## config.mk

```make
export PLATFORM = asap7
export DESIGN_NAME = binary_search_ctrl_flat
export DESIGN_NICKNAME = d
export VERILOG_FILES = /design/src/rtl/binary_search_ctrl_if.sv /design/src/rtl/binary_search_ctrl.sv /design/src/flat_wrapper.sv
export SDC_FILE = /design/constraint.sdc
export NUM_CORES = 1
export LEC_CHECK = 0
export BUFFER_PORTS_ARGS = -buffer_cell BUFx2_ASAP7_75t_R
export CAP_MARGIN = 20
export CORE_ASPECT_RATIO = 0.6
export CORE_MARGIN = 2
export CORE_UTILIZATION = 45
export CORNER = TC
export CTS_BUF_LIST = BUFx16f_ASAP7_75t_R
export DETAILED_ROUTE_END_ITERATION = 16
export PLACE_DENSITY = 0.66
export SLEW_MARGIN = 25
export SYNTH_ARGS = -nofsm -noshare
export SYNTH_HDL_FRONTEND = slang
export SYNTH_SLANG_ARGS = --single-unit
```

## constraint.sdc

```tcl
# times in ps, capacitances in fF
create_clock -name clk -period 1075 [get_ports clk]
set_clock_uncertainty 20 [all_clocks]
set_input_delay 215 -clock clk [delete_from_list [all_inputs] [get_ports clk]]
set_output_delay 215 -clock clk [all_outputs]
set_load 2 [all_outputs]
```

## src/rtl/binary_search_ctrl_if.sv

```systemverilog
// Request/RAM/result bundle between the search controller and its neighbours.
// The slave modport is the controller; the master modport is the surrounding logic.
interface binary_search_ctrl_if #(
  parameter int DATA_W = 8,
  parameter int ADDR_W = 5
);
  logic              start;
  logic [DATA_W-1:0] target;
  logic [ADDR_W-1:0] mem_addr;
  logic [DATA_W-1:0] mem_rdata;
  logic              busy;
  logic              done;
  logic              found;
  logic [ADDR_W-1:0] result_addr;
  logic              hex_hide;

  modport slave (
    input  start, target, mem_rdata,
    output mem_addr, busy, done, found, result_addr, hex_hide
  );

  modport master (
    output start, target, mem_rdata,
    input  mem_addr, busy, done, found, result_addr, hex_hide
  );
endinterface

```

## src/rtl/binary_search_ctrl.sv

```systemverilog
// Binary search over a sorted synchronous RAM; three clocks per probe
// (issue address, RAM latency, compare). Result feeds the hex display stage.
module binary_search_ctrl #(
  parameter int DATA_W = 8,
  parameter int ADDR_W = 5
) (
  input  logic                  clk,
  input  logic                  reset,
  binary_search_ctrl_if.slave   bus
);

  typedef enum logic [2:0] {IDLE, ISSUE, WAIT, CMP, DONE} state_t;

  state_t            state;
  logic [DATA_W-1:0] tgt;
  // One extra bit so mid+1 past the top and mid-1 below zero stay out of range.
  logic [ADDR_W:0]   lo, hi;
  logic [ADDR_W:0]   sum, mid_ext, mid_p1, mid_m1;
  logic [ADDR_W-1:0] mid;

  localparam logic [ADDR_W:0] ONE     = {{ADDR_W{1'b0}}, 1'b1};
  localparam logic [ADDR_W:0] TOP_IDX = {1'b0, {ADDR_W{1'b1}}};

  assign sum     = lo + hi;
  assign mid     = sum[ADDR_W:1];
  assign mid_ext = {1'b0, mid};
  assign mid_p1  = mid_ext + ONE;
  assign mid_m1  = mid_ext - ONE;

  assign bus.hex_hide = ~(bus.done & bus.found);

  always_ff @(posedge clk or negedge reset) begin
    if (!reset) begin
      state           <= IDLE;
      tgt             <= '0;
      lo              <= '0;
      hi              <= '0;
      bus.mem_addr    <= '0;
      bus.busy        <= 1'b0;
      bus.done        <= 1'b0;
      bus.found       <= 1'b0;
      bus.result_addr <= '0;
    end else begin
      case (state)
        IDLE: begin
          if (bus.start) begin
            tgt      <= bus.target;
            lo       <= '0;
            hi       <= TOP_IDX;
            bus.busy <= 1'b1;
            state    <= ISSUE;
          end
        end
        ISSUE: begin
          bus.mem_addr <= mid;
          state        <= WAIT;
        end
        WAIT: state <= CMP;
        CMP: begin
          if (bus.mem_rdata == tgt) begin
            bus.result_addr <= mid;
            bus.found       <= 1'b1;
            bus.done        <= 1'b1;
            bus.busy        <= 1'b0;
            state           <= DONE;
          end else if (bus.mem_rdata < tgt) begin
            lo <= mid_p1;
            if (mid_p1 > hi) begin
              bus.done <= 1'b1;
              bus.busy <= 1'b0;
              state    <= DONE;
            end else begin
              state <= ISSUE;
            end
          end else begin
            hi <= mid_m1;
            // lo > mid-1 is lo >= mid; avoids relying on the decremented value.
            if (lo >= mid_ext) begin
              bus.done <= 1'b1;
              bus.busy <= 1'b0;
              state    <= DONE;
            end else begin
              state <= ISSUE;
            end
          end
        end
        DONE: begin
          if (!bus.start) begin
            bus.done        <= 1'b0;
            bus.found       <= 1'b0;
            bus.result_addr <= '0;
            state           <= IDLE;
          end
        end
        default: state <= IDLE;
      endcase
    end
  end

endmodule
```

## src/flat_wrapper.sv

```systemverilog
// flat-port wrapper written by rule: the top's interface ports become plain ports
module binary_search_ctrl_flat 
#(
  parameter int DATA_W = 8,
  parameter int ADDR_W = 5
)
  (clk, reset, bus_start, bus_target, bus_mem_rdata, bus_mem_addr, bus_busy, bus_done, bus_found, bus_result_addr, bus_hex_hide);
  binary_search_ctrl_if #(.DATA_W(DATA_W), .ADDR_W(ADDR_W)) bus_i ();
  input  logic clk;
  input  logic reset;
  input wire logic [$bits(bus_i.start)-1:0] bus_start;
  input wire logic [$bits(bus_i.target)-1:0] bus_target;
  input wire logic [$bits(bus_i.mem_rdata)-1:0] bus_mem_rdata;
  output wire logic [$bits(bus_i.mem_addr)-1:0] bus_mem_addr;
  output wire logic [$bits(bus_i.busy)-1:0] bus_busy;
  output wire logic [$bits(bus_i.done)-1:0] bus_done;
  output wire logic [$bits(bus_i.found)-1:0] bus_found;
  output wire logic [$bits(bus_i.result_addr)-1:0] bus_result_addr;
  output wire logic [$bits(bus_i.hex_hide)-1:0] bus_hex_hide;
  assign bus_i.start = bus_start;
  assign bus_i.target = bus_target;
  assign bus_i.mem_rdata = bus_mem_rdata;
  assign bus_mem_addr = bus_i.mem_addr;
  assign bus_busy = bus_i.busy;
  assign bus_done = bus_i.done;
  assign bus_found = bus_i.found;
  assign bus_result_addr = bus_i.result_addr;
  assign bus_hex_hide = bus_i.hex_hide;
  binary_search_ctrl #(.DATA_W(DATA_W), .ADDR_W(ADDR_W)) u_core (.clk(clk), .reset(reset), .bus(bus_i));
endmodule
```

==> impl_metrics.env, run 1 <==
export IMPL_slew_viol_final=0
export IMPL_critPathKind="register to register"
export IMPL_syn_inst=271
export IMPL_crit_required_ps=1077
export IMPL_antenna_left=0
export IMPL_core_area_um2=78.7
export IMPL_drt_iter0_drc=80
export IMPL_period_share=0.466
export IMPL_final_cells=386
export IMPL_routedWlPerCell_um=2.03
export IMPL_slowest_stage="DFFASRHQNx1"
export IMPL_fillers=419
export IMPL_finalSetupTns_ps=0
export IMPL_place_gp_congestion=0.563
export IMPL_grt_setup_unrepaired="false"
export IMPL_ctsLongestPathBuffers=2
export IMPL_yosysSeqAreaShare=0.367
export IMPL_clk_transition_reported_paths_ps=12
export IMPL_area_growth_pct=17.1
export IMPL_io_pins=33
export IMPL_ys_warn_count=1
export IMPL_synth_cell_types=36
export IMPL_row_count=25
export IMPL_fp_dieH_um=11.0
export IMPL_finalHoldViolations=0
export IMPL_hp_class="register to register"
export IMPL_wl_um=783
export IMPL_synthDominantCellAreaShare=0.367
export IMPL_period_minus_slack_ps=501
export IMPL_insertion_delay_ps=41
export IMPL_maxCapViolCount=0
export IMPL_synth_area_um2=37.2
export IMPL_fmax_mhz=1990
export IMPL_drive_gt1_frac=0.348
export IMPL_cts_resized=0
export IMPL_cpLargestDelayFamily="compound AO/OA/AOI/OAI gates"
export IMPL_avgViaCountPerCell=6.91
export IMPL_grt_max_degree=37
export IMPL_clock_sinks=36
export IMPL_postSynth_asyncResetShare=1.00
export IMPL_place_hpwl_um=595
export IMPL_cp_slowest_stage_delay_ps=79
export IMPL_yosysTopAreaCell="DFFASRHQNx1"
export IMPL_critPathBufInv=3
export IMPL_numCtsBuffers=5
export IMPL_final_area_um2=43.5
export IMPL_fin_util=0.553
export IMPL_relSlewSlack=0.472
export IMPL_worstPathCellList="INVx1 > FAx1 > BUFx3 > INVx1 > AND2x2 > XNOR2x2 > XNOR2x2 > OA211x2 > NAND3x1 > AO21x2 > AO221x1"
export IMPL_track_usage=0.0551
export IMPL_vias=2666
export IMPL_die_area_um2=174
export IMPL_cts_tree="done"
export IMPL_start_util=0.472
export IMPL_cts_hold_buf=0
export IMPL_port_buffer_count=32
export IMPL_synthTopCellsByArea="DFFASRHQNx1 (37%), XNOR2x2 (9.1%), AO21x1 (7.5%)"
export IMPL_cts_root_buf="BUFx16f"
export IMPL_dp_cells=378
export IMPL_first_pass_iters=3
export IMPL_final_cell_mix="DFFASRHQNx1 (36), TIEHIx1 (36), BUFx2 (33), AO21x1 (32), INVx1 (28)"
export IMPL_htree_levels=2
export IMPL_synth_ff_type="DFFASRHQNx1"
export IMPL_antenna_cells=0
export IMPL_startpoint_type="register"
export IMPL_final_nets=355
export IMPL_worst_path_max_fanout=7
export IMPL_outcome="finished, final reports clean"
export IMPL_fp_dieW_um=15.7
export IMPL_grt_pass1_wl_um=1240
export IMPL_drc=0
export IMPL_grt_overflow=0
export IMPL_cp_arrival_ps=504
export IMPL_tightest_slew_ps=169
export IMPL_dpl_cell_area_um2=41.7
export IMPL_yosys_register_bits=36
export IMPL_setup_viol=0
export IMPL_syn_area_per_cell_um2=0.137
export IMPL_worstSetupEndpointType="register"
export IMPL_postCtsSetupRepairBufs=0
export IMPL_first_global_vias=2358
==> routing by layer <==
layer | vias to the layer above | wire (um) | global-route usage
M4 | 19 | 90 | 0.0260
M5 | 0 | 14 | 0.00921
M7 | - | 0 | 0
M3 | 171 | 322 | 0.0914
M2 | 1462 | 355 | 0.143
M1 | 1014 | - | -
M6 | 0 | 0 | 0
==> tightest hold or removal path, delay by kind of cell, from the launching register on <==
kind	cells	cell delay, ps
AO/OA/AOI/OAI	1	8
flip-flops	1	55
AND/OR/NAND/NOR	1	18
==> worst paths after layout <==
| kind | start | end | slack [ps] | cells after the start |
|---|---|---|---|---|
| setup / recovery | u_core.lo[1]$_DFFE_PN0P_ | u_core.state[2]$_DFFE_PN0P_ | 574 | 11 |
| hold / removal | u_core.bus.result_addr[4]$_DFFE_PN0P_ | u_core.bus.result_addr[4]$_DFFE_PN0P_ | 48 | 2 |
| setup reg to reg | u_core.lo[1]$_DFFE_PN0P_ | u_core.state[2]$_DFFE_PN0P_ | 574 | 11 |
| hold reg to reg | u_core.bus.result_addr[4]$_DFFE_PN0P_ | u_core.bus.result_addr[4]$_DFFE_PN0P_ | 48 | 2 |
| max in group asynchronous | reset | u_core.tgt[5]$_DFFE_PN0P_ | 815 | 1 |
| min in group asynchronous | reset | u_core.bus.mem_addr[4]$_DFFE_PN0P_ | 182 | 1 |
==> sequential cells by signal, indices dropped and copies added, names as in the netlist <==
name and cells:
u_core.bus.busy 1, u_core.bus.done 1, u_core.bus.found 1, u_core.bus.mem_addr 5, u_core.bus.result_addr 5, u_core.hi 6, u_core.lo 6, u_core.state 3
u_core.tgt 8
==> cell type report <==
type,count,area [um^2],share of cell area
multi-input cells,194,21.3,0.489
flip-flops and latches,36,13.6,0.314
repair buffers,34,2.49,0.0573
clock buffers,5,1.60,0.0369
tie cells,36,1.57,0.0362
well taps,50,1.46,0.0335
inverters,28,1.22,0.0281
clock inverters,3,0.219,0.00503
==> Yosys cell counts, drive strengths merged, types with 8 or more instances <==
cell	count
INV	28
MAJ	8
OA21	12
AO21	33
BUF	12
OR3	14
AND3	14
AND2	13
DFFASRHQN	36
NOR2	16
NAND2	11
XNOR2	23
==> through the flow <==
stage,setup slack (ps),hold WS [ps]
global placement,476,47.6
CTS,576,48.1
global route,554,50.6
finish,574,47.7
detailed placement,562,48.1
floorplan,585,45.9
==> logic make-up after synthesis <==
logic type / count (synthesis) / share of synthesized area
other: 1 / 0.00118
AND/OR/NAND/NOR: 85 / 0.209
XOR/XNOR: 26 / 0.113
flip-flops: 36 / 0.367
adder cells (fa/ha/maj): 9 / 0.0337
buffers and inverters: 40 / 0.0588
AO/OA/AOI/OAI: 74 / 0.217
Power of run 1 is left out: the tool's default activity adds up to more than one toggle a clock period on the data nets, which glitch-free logic cannot reach.
==> run 2: changes to the inputs <==
Settings changed: PLACE_DENSITY 0.66 to 0.68.
Clock period 1075 ps to 414 ps, I/O delays scaled along.
==> impl_metrics.env, run 2 (synthesized netlist as in run 1, its figures left out) <==
export IMPL_outcome="complete, but fails checks"
export IMPL_violations="setup timing"
export IMPL_final_cells=419
export IMPL_period_minus_slack_ps=433
export IMPL_fp_dieH_um=11.0
export IMPL_critPathKind="register to register"
export IMPL_final_nets=389
export IMPL_place_gp_congestion=0.580
export IMPL_drive_gt1_frac=0.409
export IMPL_ctsLongestPathBuffers=2
export IMPL_first_global_vias=2557
export IMPL_tightest_slew_ps=160
export IMPL_io_pins=33
export IMPL_slew_viol_final=0
export IMPL_numCtsBuffers=5
export IMPL_largest_reg_flops=8
export IMPL_port_buffer_count=32
export IMPL_wl_um=791
export IMPL_grt_pass1_wl_um=1290
export IMPL_wl_m4_um=102
export IMPL_worstPathCellList="INVx2 > FAx1 > MAJx2 > MAJx2 > XNOR2x1 > OR4x2 > AND3x1 > OR4x1 > AO21x1 > AO21x2 > AO221x2"
export IMPL_avgViaCountPerCell=6.65
export IMPL_drt_iter0_drc=88
export IMPL_path_common_cell="MAJx2"
export IMPL_routedWlPerCell_um=1.89
export IMPL_slowest_stage="DFFASRHQNx1"
export IMPL_critPathBufInv=1
export IMPL_antenna_cells=0
export IMPL_insertion_delay_ps=40
export IMPL_place_hpwl_um=616
export IMPL_worstSetupEndpointType="register"
export IMPL_drc=0
export IMPL_hp_class="input pin to register"
export IMPL_fp_dieW_um=15.7
export IMPL_vias=2787
export IMPL_crit_required_ps=428
export IMPL_wl_m2_um=357
export IMPL_finalHoldViolations=0
export IMPL_grt_overflow=0
export IMPL_place_ws_ps=-17.2
export IMPL_antenna_left=0
export IMPL_row_count=25
export IMPL_cts_hold_buf=0
export IMPL_cp_slowest_stage_delay_ps=63
export IMPL_top_register="u_core.tgt"
export IMPL_die_area_um2=174
export IMPL_setup_viol=4
export IMPL_startpoint_type="register"
export IMPL_track_usage=0.0569
export IMPL_htree_levels=2
export IMPL_grt_max_degree=37
export IMPL_cts_root_buf="BUFx16f"
export IMPL_cpLargestDelayFamily="simple AND/OR/NAND/NOR gates"
export IMPL_wl_m3_um=321
export IMPL_worst_path_max_fanout=5
export IMPL_finalSetupTns_ps=-52.5
export IMPL_fmax_mhz=2310
export IMPL_fin_util=0.592
export IMPL_dp_cells=409
export IMPL_period_share=1.04
export IMPL_relSlewSlack=0.501
export IMPL_start_util=0.472
export IMPL_fin_ws_ps=-18.5
export IMPL_grt_setup_unrepaired="true"
export IMPL_area_growth_pct=25.3
export IMPL_clk_transition_reported_paths_ps=10
export IMPL_cp_arrival_ps=446
export IMPL_cts_tree="done"
export IMPL_clock_sinks=36
export IMPL_core_area_um2=78.7
export IMPL_largest_registers="u_core.tgt: 8 flops, u_core.hi: 6 flops, u_core.lo: 6 flops"
export IMPL_first_pass_iters=2
export IMPL_final_cell_mix="DFFASRHQNx1 (36), TIEHIx1 (36), BUFx3 (34), AO21x1 (32), BUFx2 (32)"
export IMPL_cts_resized=0
export IMPL_maxCapViolCount=0
-- run 2: timing repair --
action | 4_1_cts | 5_1_grt
pin swaps | 2 | 1
gates cloned | 0 | 0
endpoints found under the setup margin | 4 | 4
setup buffers | 2 | 1
-- run 2: metrics by stage --
step | instance area (um^2) | hold slack [ps]
4_1_cts | 46.5 | 43.1
6_report | 46.6 | 44.3
3_5_place_dp | 44.6 | 48.3
2_1_floorplan | 38.8 | 41.6
3_3_place_gp | 44.6 | 48.4
5_1_grt | 46.6 | 43.4
-- run 2: area by class of cell --
type	instances	area (um^2)
tie cells	36	1.57
well taps	50	1.46
clock buffers	5	1.60
inverters	28	1.25
flip-flops and latches	36	13.6
multi-input cells	194	21.4
repair buffers	68	5.60
fillers	412	32.1
clock inverters	2	0.102
-- run 2: final timing paths --
| check | from | end | slack, ps | depth (start not counted) |
|---|---|---|---|---|
| setup / recovery | u_core.lo[1]$_DFFE_PN0P_ | u_core.bus.done$_DFFE_PN0P_ | -19 | 11 |
| min in group asynchronous | reset | u_core.tgt[0]$_DFFE_PN0P_ | 52 | 1 |
| hold reg to reg | u_core.bus.mem_addr[4]$_DFFE_PN0P_ | u_core.bus.mem_addr[4]$_DFFE_PN0P_ | 50 | 2 |
| hold / removal | bus_target[4] | u_core.tgt[4]$_DFFE_PN0P_ | 44 | 2 |
| max in group asynchronous | reset | u_core.bus.found$_DFFE_PN0P_ | 290 | 1 |
| setup reg to reg | u_core.lo[1]$_DFFE_PN0P_ | u_core.bus.done$_DFFE_PN0P_ | -19 | 11 |
-- run 2: routing by layer --
| metal | track usage | share of wire | vias up |
|---|---|---|---|
| M1 | - | - | 1080 |
| M2 | 0.145 | 0.45 | 1522 |
| M3 | 0.0944 | 0.41 | 168 |
| M4 | 0.0306 | 0.13 | 17 |
| M5 | 0.00921 | 0.013 | 0 |
| M6 | 0 | 0 | 0 |
| M7 | 0 | 0 | - |
-- run 2: worst reg2reg max path, stage by stage (launching register included) --
cell	delay, ps
DFFASRHQNx1	63
INVx2	18
FAx1	30
MAJx2	36
MAJx2	33
XNOR2x1	25
OR4x2	49
AND3x1	21
OR4x1	42
AO21x1	25
AO21x2	29
AO221x2	35
Power of run 2 is left out for the same reason.
==> run 3: changes to the inputs <==
Settings changed: CAP_MARGIN 20 to unset, CORE_ASPECT_RATIO 0.6 to 0.5.
==> impl_metrics.env, run 3 (synthesized netlist as in run 1, its figures left out) <==
export IMPL_cts_hold_buf=0
export IMPL_violations="setup timing"
export IMPL_place_hpwl_um=612
export IMPL_numCtsBuffers=5
export IMPL_largest_registers="u_core.tgt: 8 flops, u_core.hi: 6 flops, u_core.lo: 6 flops"
export IMPL_insertion_delay_ps=41
export IMPL_clk_transition_reported_paths_ps=11
export IMPL_io_pins=33
export IMPL_place_gp_congestion=0.574
export IMPL_antenna_cells=0
export IMPL_port_buffer_count=32
export IMPL_crit_required_ps=427
export IMPL_final_nets=384
export IMPL_tightest_slew_ps=162
export IMPL_antenna_left=0
export IMPL_cts_root_buf="BUFx16f"
export IMPL_drt_iter0_drc=69
export IMPL_routedWlPerCell_um=1.90
export IMPL_relSlewSlack=0.494
export IMPL_finalHoldViolations=0
export IMPL_min_from="bus_target[3]"
export IMPL_area_growth_pct=24.2
export IMPL_slew_viol_final=0
export IMPL_cp_arrival_ps=443
export IMPL_r2r_cells=11
export IMPL_first_global_vias=2550
export IMPL_first_pass_iters=3
export IMPL_start_util=0.468
export IMPL_period_share=1.04
export IMPL_cts_resized=0
export IMPL_maxCapViolCount=0
export IMPL_core_area_um2=79.5
export IMPL_worst_path_max_fanout=4
export IMPL_final_cells=411
export IMPL_r2r_start="u_core.hi[0]$_DFFE_PN0P_"
export IMPL_r2r_slack_ps=-16
export IMPL_startpoint_type="register"
export IMPL_grt_overflow=0
export IMPL_htree_levels=2
export IMPL_wl_um=780
export IMPL_largest_reg_flops=8
export IMPL_critPathKind="register to register"
export IMPL_period_minus_slack_ps=430
export IMPL_setup_viol=4
export IMPL_drc=0
export IMPL_fmax_mhz=2330
export IMPL_clock_sinks=36
export IMPL_worstSetupEndpointType="register"
export IMPL_outcome="complete, but fails checks"
export IMPL_top_register="u_core.tgt"
export IMPL_grt_max_degree=37
export IMPL_final_cell_mix="DFFASRHQNx1 (36), TIEHIx1 (36), AO21x1 (32), BUFx2 (32), BUFx3 (28)"
export IMPL_holdPathStages=2
export IMPL_avgViaCountPerCell=6.69
export IMPL_min_to="u_core.tgt[3]$_DFFE_PN0P_"
export IMPL_cts_tree="done"
export IMPL_grt_setup_unrepaired="true"
export IMPL_fp_dieH_um=10.4
export IMPL_fp_dieW_um=16.9
export IMPL_grt_pass1_wl_um=1240
export IMPL_row_count=23
export IMPL_timing_rr_end="u_core.bus.done$_DFFE_PN0P_"
export IMPL_drive_gt1_frac=0.405
export IMPL_hp_class="input pin to register"
export IMPL_track_usage=0.0542
export IMPL_ctsLongestPathBuffers=2
export IMPL_die_area_um2=176
export IMPL_vias=2751
export IMPL_fin_ws_ps=-15.9
export IMPL_dp_cells=402
[run 3: cell types whose count changed in the layout (fill, tap and decap cells not counted)]
cell | previous run | this run
BUFx6f | 2 | 3
INVx1 | 27 | 26
INVx2 | 3 | 5
BUFx3 | 34 | 28
[run 3: metrics by stage]
| stage | hold slack [ps] | cell area [um^2] | util | TNS [ps] | worst slack [ps] |
|---|---|---|---|---|---|
| 2_1_floorplan | 41.6 | 38.8 | - | -122 | -34.9 |
| 3_3_place_gp | 48.7 | 44.3 | 0.558 | -18.0 | -8.24 |
| 3_5_place_dp | 47.8 | 44.3 | 0.558 | -58.3 | -17.4 |
| 4_1_cts | 42.6 | 46.2 | 0.581 | -47.4 | -16.8 |
| 5_1_grt | 42.7 | 46.2 | 0.581 | -78.9 | -24.8 |
| 6_report | 43.9 | 46.2 | 0.581 | -42.3 | -15.9 |
[run 3: routing by layer]
metal | global-route usage | vias to the layer above | wire (um)
M1 | - | 1072 | -
M2 | 0.124 | 1527 | 333
M3 | 0.102 | 139 | 354
M4 | 0.0250 | 13 | 78
M5 | 0.0140 | 0 | 12
M6 | 0 | 0 | 0
M7 | 0 | - | 0
[run 3: cell type report]
| type | count | area [um^2] |
|---|---|---|
| sequential | 36 | 13.6 |
| clock inverter | 3 | 0.175 |
| clock buffer | 5 | 1.60 |
| fill | 439 | 33.3 |
| inverter | 28 | 1.25 |
| tie | 36 | 1.57 |
| multi-input combinational | 194 | 21.4 |
| tap | 46 | 1.34 |
| timing repair buffer | 63 | 5.22 |
[run 3: worst max path at each step]
stage	cells past startpoint	end	start	slack, ps
2_1_floorplan	11	u_core.bus.done$_DFFE_PN0P_	u_core.hi[1]$_DFFE_PN0P_	-35
3_3_place_gp	11	u_core.bus.done$_DFFE_PN0P_	u_core.lo[0]$_DFFE_PN0P_	-8
3_5_place_dp	11	u_core.bus.done$_DFFE_PN0P_	u_core.hi[0]$_DFFE_PN0P_	-17
4_1_cts	11	u_core.bus.done$_DFFE_PN0P_	u_core.hi[0]$_DFFE_PN0P_	-17
5_1_grt	11	u_core.bus.done$_DFFE_PN0P_	u_core.hi[0]$_DFFE_PN0P_	-25
6_report	11	u_core.bus.done$_DFFE_PN0P_	u_core.hi[0]$_DFFE_PN0P_	-16
[run 3: worst max-delay path, stage by stage, from the launching register on]
cell	delay, ps
DFFASRHQNx1	64
NOR2x1	20
FAx1	26
MAJx2	34
MAJx2	32
XNOR2x1	25
OR4x2	48
AND3x1	20
OR4x1	42
AO21x1	26
AO21x2	30
AO221x2	36
[run 3: repair_timing]
action | 4_1_cts | 5_1_grt
pin swaps | 3 | 2
setup endpoints to repair | 4 | 4
setup buffers | 1 | 0
Power of run 3 is left out for the same reason.
